[src/rtl/alu_arb_pkg.sv]
// rtl/alu_arb_pkg.sv - shared types and defaults for the two-requester ALU arbiter
package alu_arb_pkg;

    typedef enum logic [1:0] {
        IDLE = 2'd0,
        EXEC = 2'd1,
        RESP = 2'd2
    } arb_state_e;

    localparam int DEF_WIDTH = 4;
    localparam int DEF_OP_W  = 3;
    localparam int DEF_CNT_W = 8;

    // One-hot accept vector for a selected requester id
    function automatic logic [1:0] onehot2(input logic id);
        return id ? 2'b10 : 2'b01;
    endfunction

endpackage

[src/rtl/alu.sv]
// rtl/alu.sv - shared combinational ALU (8 operations, WIDTH-bit wrap-around)
module Alu #(
    parameter int WIDTH = 4
) (
    input  logic [2:0]       op,
    input  logic [WIDTH-1:0] a,
    input  logic [WIDTH-1:0] b,
    output logic [WIDTH-1:0] y
);

    // Operation select: add, sub, and, or, xor, not-a, unsigned less-than, shift-right
    always_comb begin
        y = '0;
        case (op)
            3'd0: y = a + b;
            3'd1: y = a - b;
            3'd2: y = a & b;
            3'd3: y = a | b;
            3'd4: y = a ^ b;
            3'd5: y = ~a;
            3'd6: y = {{(WIDTH-1){1'b0}}, (a < b)};
            default: y = a >> 1;
        endcase
    end

endmodule

[src/rtl/alu_arb_rr2.sv]
// rtl/alu_arb_rr2.sv - combinational two-way round-robin picker
module alu_arb_rr2
    import alu_arb_pkg::*;
(
    input  logic [1:0] req_valid,
    input  logic       last_grant,
    input  logic       idle,
    output logic [1:0] req_ready,
    output logic       sel_id
);

    // Lone requester wins; under contention the one not granted last wins
    always_comb begin
        sel_id = 1'b0;
        if (req_valid == 2'b11) begin
            sel_id = ~last_grant;
        end else if (req_valid == 2'b10) begin
            sel_id = 1'b1;
        end
        req_ready = 2'b00;
        if (idle && req_valid[sel_id]) begin
            req_ready = onehot2(sel_id);
        end
    end

endmodule

[src/rtl/alu_arbiter.sv]
// rtl/alu_arbiter.sv - round-robin sharing of one ALU between two clients (ALU_ARB_STATS_EN enables grant counters)
module alu_arbiter
    import alu_arb_pkg::*;
#(
    parameter int WIDTH = DEF_WIDTH,
    parameter int OP_W  = DEF_OP_W,
    parameter int CNT_W = DEF_CNT_W
) (
    input  logic             clk,
    input  logic             rst_n,
    input  logic [1:0]       req_valid,
    output logic [1:0]       req_ready,
    input  logic [OP_W-1:0]  req_op0,
    input  logic [OP_W-1:0]  req_op1,
    input  logic [WIDTH-1:0] req_a0,
    input  logic [WIDTH-1:0] req_a1,
    input  logic [WIDTH-1:0] req_b0,
    input  logic [WIDTH-1:0] req_b1,
    output logic             rsp_valid,
    input  logic             rsp_ready,
    output logic             rsp_id,
    output logic [WIDTH-1:0] rsp_result,
    output logic [CNT_W-1:0] gnt_cnt0,
    output logic [CNT_W-1:0] gnt_cnt1
);

    arb_state_e       state_q, state_d;
    logic [OP_W-1:0]  op_q;
    logic [WIDTH-1:0] a_q, b_q, alu_y;
    logic             cur_id, last_grant, sel_id, hs;

    alu_arb_rr2 u_rr2 (
        .req_valid (req_valid),
        .last_grant(last_grant),
        .idle      (state_q == IDLE),
        .req_ready (req_ready),
        .sel_id    (sel_id)
    );

    Alu #(.WIDTH(WIDTH)) u_alu (
        .op(op_q),
        .a (a_q),
        .b (b_q),
        .y (alu_y)
    );

    assign hs        = |(req_valid & req_ready);
    assign rsp_valid = (state_q == RESP);

    // Next-state: accept -> execute one cycle -> hold response until taken
    always_comb begin
        state_d = state_q;
        case (state_q)
            IDLE:    if (hs) state_d = EXEC;
            EXEC:    state_d = RESP;
            RESP:    if (rsp_ready) state_d = IDLE;
            default: state_d = IDLE;
        endcase
    end

    // State, operand capture on accept, result capture in EXEC
    always_ff @(posedge clk) begin
        if (!rst_n) begin
            state_q    <= IDLE;
            op_q       <= '0;
            a_q        <= '0;
            b_q        <= '0;
            cur_id     <= 1'b0;
            last_grant <= 1'b1;
            rsp_id     <= 1'b0;
            rsp_result <= '0;
        end else begin
            state_q <= state_d;
            if (hs) begin
                op_q       <= sel_id ? req_op1 : req_op0;
                a_q        <= sel_id ? req_a1  : req_a0;
                b_q        <= sel_id ? req_b1  : req_b0;
                cur_id     <= sel_id;
                last_grant <= sel_id;
            end
            if (state_q == EXEC) begin
                rsp_result <= alu_y;
                rsp_id     <= cur_id;
            end
        end
    end

`ifdef ALU_ARB_STATS_EN
    logic [CNT_W-1:0] cnt0_q, cnt1_q;

    // Saturating per-requester accept counters
    always_ff @(posedge clk) begin
        if (!rst_n) begin
            cnt0_q <= '0;
            cnt1_q <= '0;
        end else if (hs) begin
            if (!sel_id && (cnt0_q != {CNT_W{1'b1}})) cnt0_q <= cnt0_q + 1'b1;
            if (sel_id && (cnt1_q != {CNT_W{1'b1}}))  cnt1_q <= cnt1_q + 1'b1;
        end
    end

    assign gnt_cnt0 = cnt0_q;
    assign gnt_cnt1 = cnt1_q;
`else
    assign gnt_cnt0 = '0;
    assign gnt_cnt1 = '0;
`endif

endmodule

[config.mk]
export PLATFORM = asap7
export DESIGN_NAME = alu_arbiter
export DESIGN_NICKNAME = d
export VERILOG_FILES = /design/src/rtl/alu_arb_pkg.sv /design/src/rtl/alu.sv /design/src/rtl/alu_arb_rr2.sv /design/src/rtl/alu_arbiter.sv
export SDC_FILE = /design/constraint.sdc
export NUM_CORES = 1
export LEC_CHECK = 0
export BUFFER_PORTS_ARGS = -buffer_cell BUFx4_ASAP7_75t_R
export CORE_ASPECT_RATIO = 1.75
export CORE_UTILIZATION = 53
export CORNER = TC
export DETAILED_ROUTE_END_ITERATION = 10
export PLACE_DENSITY = 0.82
export SLEW_MARGIN = 25
export SYNTH_ARGS = -nofsm -noshare
export SYNTH_HDL_FRONTEND = slang
export SYNTH_SLANG_ARGS = --single-unit
[constraint.sdc]
# times in ps, capacitances in fF
create_clock -name clk -period 400 [get_ports clk]
set_input_delay 80 -clock clk [delete_from_list [all_inputs] [get_ports clk]]
set_output_delay 80 -clock clk [all_outputs]
set_load 2 [all_outputs]
=== Word-level counts from Yosys, hierarchy flattened ===
Index checks and enable logic that the tools add are counted.

* Magnitude comparators: 2
* Equality and inequality tests: 12
* Bitwise operators: 6
* Add/subtract/negate cells: 2
* Muxes and demuxes: 13
* Reductions and logical operators: 5

{| class="wikitable"
|+ Operator list
! kind !! count
|-
| $pmux W4 S7 || 1
|-
| $eq A3 B3 Y1 const B || 3
|-
| $mux W2 || 4
|-
| $mux W4 || 2
|-
| $eq A2 B2 Y1 const B || 3
|-
| $eq A3 B2 Y1 const B || 2
|-
| $pmux W2 S3 || 1
|-
| $add A4 B4 Y4 || 1
|-
| $and A4 B4 Y4 || 1
|-
| $lt A4 B4 Y1 || 1
|-
| $mux W1 || 4
|-
| $not A4 Y4 || 1
|-
| $or A4 B4 Y4 || 1
|-
| $sub A4 B4 Y4 || 1
|-
| $xor A4 B4 Y4 || 1
|-
| $eq A3 B1 Y1 const B || 1
|-
| $logic_not A3 Y1 || 1
|-
| $mux W3 || 1
|-
| $and A2 B2 Y2 || 1
|-
| $eq A2 B1 Y1 const B || 1
|-
| $logic_not A2 Y1 || 1
|-
| $lt A1 B2 Y1 const B || 1
|-
| $ne A2 B1 Y1 const B || 1
|-
| $ne A2 B2 Y1 const B || 1
|-
| other kinds (4) || 4
|}

* Word-level logic and storage cells: 48
* Output and inout port bits: 24
* Input port bits: 27
* Register bits after elaboration: 20

=== Longest topological paths before layout ===
Gate-level depths: netlist of the first run.

* Depth in word-level cells: 11
* Gate-level depth with buffers: 9
* Gate-level depth less buffers: 9

=== Cells and area by module ===
A second synthesis of the first run with hierarchy kept.

* Cells, all modules: 209
* Area, all modules: 22.759 um2

{| class="wikitable"
|+ By module, submodules not included
! module !! area an instance (um2) !! cells an instance !! sequential area each (um2) !! instances
|-
| alu_arbiter || 14.886 || 132 || 5.832 || 1
|-
| Alu || 7.436 || 72 || 0.000 || 1
|-
| alu_arb_rr2 || 0.437 || 5 || 0.000 || 1
|}

=== Worst setup path before layout of the first run ===
No wires, ideal clock.

* Kind: reg2reg
* Start point: register b_q[1]
* End point: register rsp_result[2]
* Period minus slack after synthesis: 330.8 ps
* Slack: 69.2 ps
* Path buffers: 0
* Stages on the path, launching flop included: 9
* Data required time: 394.3 ps
* Arrival time: 325.1 ps
* Library setup time: 5.7 ps
* Cell sequence: DFFHQNx1 -> INVx1 -> FAx1 -> INVx1 -> FAx1 -> AO21x1 -> AO221x1 -> OA211x2 -> OA21x2

* Longest elaborated chain between the ends: 2
* Elaborated cells between the ends (all ways): 3
* Those cells by class: add/sub (2); mux (1)

{| class="wikitable"
|+ Ends and longest elaborated chain
! item !! RTL line !! source
|-
| start, declared || alu_arbiter.sv:29 || <nowiki>logic [WIDTH-1:0] a_q, b_q, alu_y;</nowiki>
|-
| start signal, assigned || alu_arbiter.sv:77 || <nowiki>b_q <= sel_id ? req_b1 : req_b0;</nowiki>
|-
| $sub A4 B4 Y4 or $add A4 B4 Y4 (tied branches) || alu.sv:16, alu.sv:15 ||
|-
| $pmux W4 S7 (*) || alu.sv:14 || <nowiki>case (op)</nowiki>
|-
| end signal, assigned || alu_arbiter.sv:82 || <nowiki>rsp_result <= alu_y;</nowiki>
|-
| end, declared || alu_arbiter.sv:22 || <nowiki>output logic [WIDTH-1:0] rsp_result,</nowiki>
|}

Mark *: on every way between the ends. The rest lies on a longest branch, timed or not.
A chain may end at the register's enable or synchronous reset.

=== Final worst setup path of the first run ===
* Start point: register state_q[1]
* End point: output req_ready[0]

* Longest elaborated chain between the ends: 3

{| class="wikitable"
|+ Ends and longest elaborated chain
! item !! RTL line !! source
|-
| start, declared || alu_arbiter.sv:27 || <nowiki>arb_state_e state_q, state_d;</nowiki>
|-
| start signal, assigned || alu_arbiter.sv:73 || <nowiki>state_q <= state_d;</nowiki>
|-
| $logic_not A2 Y1 || alu_arbiter.sv:35 || <nowiki>.idle (state_q == IDLE),</nowiki>
|-
| $logic_and A1 B1 Y1 || alu_arb_rr2.sv:21 || <nowiki>if (idle && req_valid[sel_id]) begin</nowiki>
|-
| $mux W2 || alu_arb_rr2.sv:21 ||
|-
| end, declared || alu_arbiter.sv:12 || <nowiki>output logic [1:0] req_ready,</nowiki>
|}

No other way between the ends.

==> summary.md, run 1 <==
| Metric | Value |
|---|---|
| Status | `finished, final reports clean` |
| Clock Latency Late Sink | `49 ps` |
| Max Freq | `2.96 GHz` |
| 1st-iter DRT viols | `54` |
| Final WS setup | `62.4 ps` |
| Crit-path max FO | `14` |
| Vias post-DR | `1,675` |
| Slew Viols, Final | `0` |
| Max VDD drop | `3270 uV` |
| Die width | `6.94 um` |
| Wirelength per Cell | `1.51 um` |
| Power per cell area | `7200 nW/um2` |
| Post-route ant nets | `0` |
| Die height | `10.7 um` |
| Flop-to-flop setup slack | `65 ps` |
| Remaining DRCs | `0` |
| Root buffer cell | `BUFx2` |
| Avg Inst Size Synth | `0.117 um2` |
| Clk_skew | `5.21 ps` |
| # diodes | `0` |
| Worst-Margin Slew | `127 ps` |
| Worst setup path end | `req_ready[0]` |
| Max clock buf depth | `2` |
| CP arrival | `258 ps` |
| Vias in the first global route | `1,747` |
| Post-Syn Area | `22.7 um2` |
| Layout area overhead | `19.1%` |
| HPWL Detailed | `359 um` |
| Port Buffers | `34` |
| CP Capture Type | `primary output` |
| Share of the synthesized area in the top cell type | `25.7%` |
| Total CTS buffers | `3` |
| Area of the die | `74.0 um2` |
| Fin nets | `253` |
| Setup violators final | `0` |
| Clk sinks | `20` |
| Startpoint types | `flip-flop` |
| Post-CTS sizing | `0` |
| RR Startpoint | `b_q[0]$_SDFFE_PN0P_` |
| Setup CP Type | `flip-flop to primary output` |
| M2 Resource Use GR | `12.2%` |
| Final WL | `428 um` |
| Synth Flop Type | `DFFHQNx1` |
| Initial Util | `55.1%` |
| Hold WS | `55.4 ps` |
| Synth area leaders | `DFFHQNx1 26%, AND2x2 9.6%, BUFx2 7.7%` |
| Setup TNS | `0 ps` |
| Placed Instances | `280` |
| Clock-pin slew on the worst setup and hold paths | `40 ps` |
| Cts hold-fix bufs | `0` |
| Reg2reg path depth | `9` |
| Share of cells above drive strength 1 | `43.7%` |
| Leak pwr | `21.9 nW` |
| Cell variety after synth | `35` |
| Fin util | `65.7%` |
| Final Hold Viols | `0` |
| DRT Pass-1 Iters | `3` |
| Synth warnings | `1` |
| RR Endpoint | `rsp_result[2]$_SDFFE_PN0P_` |
| Post-Place Setup Slack | `70.1 ps` |
| H-tree depth | `1` |
| WP data required | `320 ps` |
| RSZ-0062 raised after global routing | `no` |
| Row count | `31` |
| Synthesized flop and latch total | `20` |
| CTS tree | `done` |
| # Max-Cap Violations | `0` |
| M4 Usage GRT | `2.54%` |
| Synth Instances | `194` |
| Worst hold start | `rsp_ready` |
| GPL Wtd Cong | `0.523` |
| Seq/Total Area, Yosys | `25.7%` |
| CP startpoint | `state_q[1]$_SDFFE_PN0P_` |
| I/O pins | `51` |
| Global route hottest layer | `M3` |
| Async set-reset flop share out of synthesis | `0%` |
| Post-synth top area cell | `DFFHQNx1` |
| Largest net degree at the start of global routing | `19` |
| Routing usage on M3 | `18.1%` |
| Setup repair bufs after CTS | `0` |
| Non-filler cells, final | `284` |
| First-pass GRT wire length | `737 um` |
| DR vias/cell | `5.90` |
| Tot Pwr | `194 uW` |
| GR Overflow Total | `0` |
| GRT Total Usage | `7.53%` |
| Post-layout minimum cycle time | `338 ps` |
| Core footprint | `41.1 um2` |
| Rel. slew slack | `60.2%` |
| Tcrit/Tclk final | `84.4%` |
| Worst Hold Class | `input port to flip-flop` |
| DP Area | `26.7 um2` |
| Post-route cell area | `27.0 um2` |
[worst min path at each step]
stage	endpoint	slack [ps]	cells past startpoint
2_1_floorplan	rsp_result[0]$_SDFFE_PN0P_	58	1
3_3_place_gp	rsp_result[3]$_SDFFE_PN0P_	61	1
3_5_place_dp	rsp_result[0]$_SDFFE_PN0P_	61	1
4_1_cts	state_q[1]$_SDFFE_PN0P_	57	3
5_1_grt	state_q[1]$_SDFFE_PN0P_	55	3
6_report	state_q[1]$_SDFFE_PN0P_	55	3
[state kept, by name, summed over array words and instances (netlist names)]
| name | cells |
|---|---|
| a_q | 4 |
| b_q | 4 |
| cur_id | 1 |
| last_grant | 1 |
| op_q | 3 |
| rsp_id | 1 |
| rsp_result | 4 |
| state_q | 2 |
[where the power goes]
group	total [mW]	internal, mW	leakage [nW]	switching [mW]
clock	0.0287	0.00885	0.281	0.0198
combinational	0.0857	0.0476	17.1	0.0380
sequential	0.0800	0.0686	4.51	0.0114
[cell usage after synthesis (all sizes together), types with 3 or more instances]
library cell,instances
NOR2,8
FA,3
INV,18
NAND2,8
AND3,5
AO32,5
XNOR2,4
OA21,9
AO21,10
OR4,5
OR3,12
AND2,25
MAJ,3
DFFHQN,20
BUF,28
OA211,10
[cells by family (layout without fill, tap and decap cells)]
logic type / Yosys count / in the layout / synth area share (%)
XOR/XNOR: 6 / 6 / 4.44
other: 1 / 16 / 0.193
AO/OA/AOI/OAI: 48 / 48 / 25.3
buffers and inverters: 46 / 59 / 13.2
AND/OR/NAND/NOR: 67 / 67 / 26.6
flip-flops: 20 / 20 / 25.7
adder cells (fa/ha/maj): 6 / 6 / 4.44
[per-layer routing]
layer / wire (um) / vias up
M6: 0 / 0
M2: 130 / 887
M1: - / 683
M5: 25 / 0
M4: 35 / 24
M3: 236 / 81
M7: 0 / -
[cell type report]
cell class                 instances  area [um2]
tie                               16       0.700
sequential                        20        5.83
fill                             251        14.1
timing repair buffer              37        3.73
inverter                          18       0.846
tap                               62        1.81
clock buffer                       3       0.219
multi-input combinational        127        13.8
clock inverter                     1      0.0729
[worst max-delay path, cell delays in order (launching register included)]
cell	delay [ps]
DFFHQNx1	76
AND2x2	36
OA21x2	36
AND2x2	32
BUFx4	27
[cell usage in the layout, fill, tap and decap left out, types with 2 or more instances in the layout]
cell and count:
BUFx4 34, AND2x2 25, DFFHQNx1 20, TIELOx1 16
INVx1 15, OR3x1 12, OA211x2 10, AO21x1 10
OA21x2 9, NOR2x1 8, NAND2x1 8, AO32x1 5
OR4x1 5, AND3x1 5, MAJx2 3, XNOR2x1 3
FAx1 3, BUFx2 3, BUFx3 3, OAI21x1 2
INVx2 2, AOI211x1 2, XOR2x2 2, AOI221x1 2
AOI21x1 2, INVx3 2, AND4x1 2, OAI22x1 2
(Power assumes the default switching activity.)
==> run 2: changes to the inputs <==
clock period = 340 ps   (was 400 ps; I/O delays follow)
==> summary.md, run 2 (synthesized netlist as in run 1, its figures left out) <==
| Metric | Value |
|---|---|
| Wirelength per Cell | `1.51 um` |
| Port Buffers | `34` |
| GR Overflow Total | `0` |
| Slew Viols, Final | `0` |
| Final Hold Viols | `0` |
| DR vias/cell | `6.06` |
| Max VDD drop | `2680 uV` |
| Fin nets | `258` |
| Worst Hold Class | `input port to flip-flop` |
| Final WL | `435 um` |
| H-tree depth | `1` |
| HPWL Detailed | `366 um` |
| Setup CP Type | `flip-flop to primary output` |
| Initial Util | `55.1%` |
| CP Capture Type | `primary output` |
| Root buffer cell | `BUFx2` |
| Setup repair bufs after CTS | `0` |
| Die height | `10.7 um` |
| Post-route ant nets | `0` |
| CTS tree | `done` |
| Clk sinks | `20` |
| Row count | `31` |
| Vias in the first global route | `1,788` |
| Layout area overhead | `21.0%` |
| GRT Total Usage | `7.57%` |
| Crit-path max FO | `14` |
| Cts hold-fix bufs | `0` |
| Worst-Margin Slew | `98.2 ps` |
| 1st-iter DRT viols | `51` |
| Largest regs | `a_q x4, b_q x4, rsp_result x4` |
| Placed Instances | `285` |
| Remaining DRCs | `0` |
| Clock Latency Late Sink | `48 ps` |
| WP data required | `272 ps` |
| Core footprint | `41.1 um2` |
| Startpoint types | `flip-flop` |
| Die width | `6.94 um` |
| Commonest non-fill, non-tap cell in the layout | `BUFx4` |
| GPL Wtd Cong | `0.500` |
| Post-layout minimum cycle time | `326 ps` |
| DRT Pass-1 Iters | `2` |
| Rel. slew slack | `69.3%` |
| Post-CTS sizing | `0` |
| Tot Pwr | `231 uW` |
| Leak pwr | `22.6 nW` |
| Setup violators final | `0` |
| I/O pins | `51` |
| Global route hottest layer | `M3` |
| Vias post-DR | `1,750` |
| Area of the die | `74.0 um2` |
| Hold WS | `45.0 ps` |
| Non-filler cells, final | `289` |
| Routing usage on M3 | `17.8%` |
| Clock-pin slew on the worst setup and hold paths | `38 ps` |
| M2 Resource Use GR | `12.6%` |
| Setup TNS | `0 ps` |
| Tcrit/Tclk final | `95.8%` |
| # Max-Cap Violations | `0` |
| CP arrival | `258 ps` |
| M4 Usage GRT | `2.43%` |
| Power per cell area | `8430 nW/um2` |
| Max Freq | `3.07 GHz` |
| Share of cells above drive strength 1 | `44.9%` |
| Clk_skew | `5.25 ps` |
| RSZ-0062 raised after global routing | `no` |
| Total CTS buffers | `3` |
| # diodes | `0` |
| Max clock buf depth | `2` |
| Most frequent cells in the layout | `34 x BUFx4, 25 x AND2x2, 20 x DFFHQNx1` |
| First-pass GRT wire length | `734 um` |
| Status | `finished, final reports clean` |
| Largest net degree at the start of global routing | `19` |
-- run 2: cell type report --
type,instances,area [um2]
clock inverters,1,0.0729
well taps,62,1.81
tie cells,16,0.700
clock buffers,3,0.219
flip-flops and latches,20,5.83
repair buffers,42,4.17
inverters,18,0.846
multi-input cells,127,13.8
fillers,252,13.7
-- run 2: final timing paths --
check,depth (start not counted),from,slack [ps],to
worst min-delay path,3,rsp_ready,45,state_q[1]$_SDFFE_PN0P_
worst min register to register,1,rsp_result[3]$_SDFFE_PN0P_,62,rsp_result[3]$_SDFFE_PN0P_
worst max register to register,9,b_q[0]$_SDFFE_PN0P_,21,rsp_result[2]$_SDFFE_PN0P_
worst max-delay path,4,state_q[1]$_SDFFE_PN0P_,14,req_ready[0]
-- run 2: through the flow --
step	area, um2	util [%]	worst slack [ps]
floorplan	23.3	-	9.25
detailed placement	27.1	66.0	24.2
finish	27.4	66.7	14.1
CTS	27.4	66.7	13.3
global route	27.4	66.7	2.13
global placement	27.1	66.0	29.7
-- run 2: routing by layer --
| layer | vias to the layer above | routed length, um |
|---|---|---|
| M3 | 111 | 242 |
| M1 | 691 | - |
| M6 | 0 | 0 |
| M2 | 924 | 126 |
| M7 | - | 0 |
| M4 | 24 | 44 |
| M5 | 0 | 22 |
-- run 2: critical path: stages (launching register included) --
cell,delay (ps)
DFFHQNx1,76
AND2x2,37
OA21x2,37
AND2x2,31
BUFx4,27
-- run 2: power breakdown --
group | switching (mW) | internal [mW]
Clock | 0.0226 | 0.0104
Sequential | 0.00827 | 0.0807
Combinational | 0.0508 | 0.0585
Total | 0.0817 | 0.150
==> run 3: changes to the inputs <==
CORE_UTILIZATION = 47   (was 53)
MAX_ROUTING_LAYER = M5   (was unset)
PLACE_DENSITY = 0.74   (was 0.82)
==> summary.md, run 3 (synthesized netlist as in run 1, its figures left out) <==
| Metric | Value |
|---|---|
| M4 wire length | `21 um` |
| H-tree depth | `1` |
| Final Hold Viols | `0` |
| Clock Latency Late Sink | `49 ps` |
| Largest net degree at the start of global routing | `19` |
| 1st-iter DRT viols | `49` |
| Leak pwr | `22.6 nW` |
| Initial Util | `49.1%` |
| Cts hold-fix bufs | `0` |
| Vias post-DR | `1,692` |
| Share of cells above drive strength 1 | `44.9%` |
| DRT Pass-1 Iters | `2` |
| GR Overflow Total | `0` |
| Worst Hold Class | `input port to flip-flop` |
| Status | `finished, final reports clean` |
| Cell repeated most along the worst path | `AND2x2` |
| Row count | `33` |
| Remaining DRCs | `0` |
| Setup repair bufs after CTS | `0` |
| Routing usage on M3 | `15.6%` |
| CP bufs+invs | `1` |
| Rel. slew slack | `69.9%` |
| Max Freq | `3.08 GHz` |
| Clk_skew | `4.50 ps` |
| Slew Viols, Final | `0` |
| CP Capture Type | `primary output` |
| Wirelength per Cell | `1.47 um` |
| First-pass GRT wire length | `713 um` |
| # Max-Cap Violations | `0` |
| Fillcell total | `270` |
| Crit-path max FO | `14` |
| Vias in the first global route | `1,757` |
| Clock-pin slew on the worst setup and hold paths | `39 ps` |
| WP data required | `272 ps` |
| Worst-Margin Slew | `96.3 ps` |
| Clk sinks | `20` |
| Setup TNS | `0 ps` |
| Fin nets | `258` |
| Family with the most delay on the worst path | `flip-flops` |
| Power per cell area | `8420 nW/um2` |
| Layout area overhead | `21.5%` |
| # diodes | `0` |
| Commonest non-fill, non-tap cell in the layout | `BUFx4` |
| Largest regs | `a_q x4, b_q x4, rsp_result x4` |
| GRT Total Usage | `8.97%` |
| HPWL Detailed | `362 um` |
| Wire length on M2 | `149 um` |
| Area of the die | `81.1 um2` |
| Final WL | `431 um` |
| DR vias/cell | `5.77` |
| Post-layout minimum cycle time | `324 ps` |
| Port Buffers | `34` |
| Most frequent cells in the layout | `34 x BUFx4, 25 x AND2x2, 20 x DFFHQNx1` |
| I/O pins | `51` |
| Root buffer cell | `BUFx2` |
| Max clock buf depth | `2` |
| CP max-delay cell | `DFFHQNx1` |
| Core footprint | `46.2 um2` |
| Die height | `11.2 um` |
| DP Area | `27.3 um2` |
| Startpoint types | `flip-flop` |
| Total CTS buffers | `3` |
| Post-CTS sizing | `0` |
| RSZ-0062 raised after global routing | `no` |
| Max VDD drop | `2760 uV` |
| Die width | `7.25 um` |
| Global route hottest layer | `M3` |
| CP peak stage delay | `76 ps` |
| GPL Wtd Cong | `0.513` |
| M4 Usage GRT | `1.42%` |
| Tot Pwr | `232 uW` |
| Post-route cell area | `27.6 um2` |
| M2 Resource Use GR | `13.1%` |
| Tcrit/Tclk final | `95.4%` |
| Post-route ant nets | `0` |
| Setup CP Type | `flip-flop to primary output` |
| Setup violators final | `0` |
| WL M3 | `238 um` |
| CTS tree | `done` |
| Cell chain of the critical path | `AND2x2 -> OA21x2 -> AND2x2 -> BUFx4` |
| CP arrival | `256 ps` |
-- run 3: path summary, 6_finish.rpt --
path,from,end,slack (ps),cells past startpoint
worst min register to register,rsp_result[3]$_SDFFE_PN0P_,rsp_result[3]$_SDFFE_PN0P_,60,1
worst max-delay path,state_q[1]$_SDFFE_PN0P_,req_ready[0],16,4
worst max register to register,b_q[0]$_SDFFE_PN0P_,rsp_result[2]$_SDFFE_PN0P_,22,9
worst min-delay path,rsp_ready,state_q[1]$_SDFFE_PN0P_,44,3
-- run 3: report_power, final --
group	switching, mW	leakage (nW)	internal [mW]
registers	0.00825	4.51	0.0807
logic	0.0503	17.8	0.0585
clock network	0.0237	0.281	0.0104
total	0.0823	22.6	0.150
-- run 3: area by class of cell --
cell class | instances | area, um2 | share of cell area [%]
Tie cell | 16 | 0.700 | 2.54
Clock inverter | 1 | 0.0729 | 0.265
Sequential cell | 20 | 5.83 | 21.2
Timing Repair Buffer | 42 | 4.17 | 15.1
Tap cell | 66 | 1.92 | 6.98
Multi-Input combinational cell | 127 | 13.8 | 50.1
Clock buffer | 3 | 0.219 | 0.794
Inverter | 18 | 0.846 | 3.07
-- run 3: metal layers --
layer / vias to the layer above / part of all wire [%]
M7: - / 0
M6: 0 / 0
M5: 0 / 4.9
M4: 23 / 4.9
M3: 83 / 55
M2: 894 / 35
M1: 692 / -
-- run 3: stage by stage --
step,util [%],instances,setup WS (ps),hold slack [ps]
floorplan,-,209,9.25,58.5
global placement,59.0,289,28.8,61.3
detailed placement,59.0,289,23.2,61.8
CTS,59.7,293,14.5,44.0
global route,59.7,293,6.45,42.9
finish,59.7,293,15.7,44.2
-- run 3: worst reg2reg max path, delay by kind of cell, from the launching register on --
kind / cells / stage delay [ps]
adder cells (fa/ha/maj): 2 / 91
buffers and inverters: 2 / 33
flip-flops: 1 / 61
AND/OR/NAND/NOR: 1 / 23
AO/OA/AOI/OAI: 4 / 115
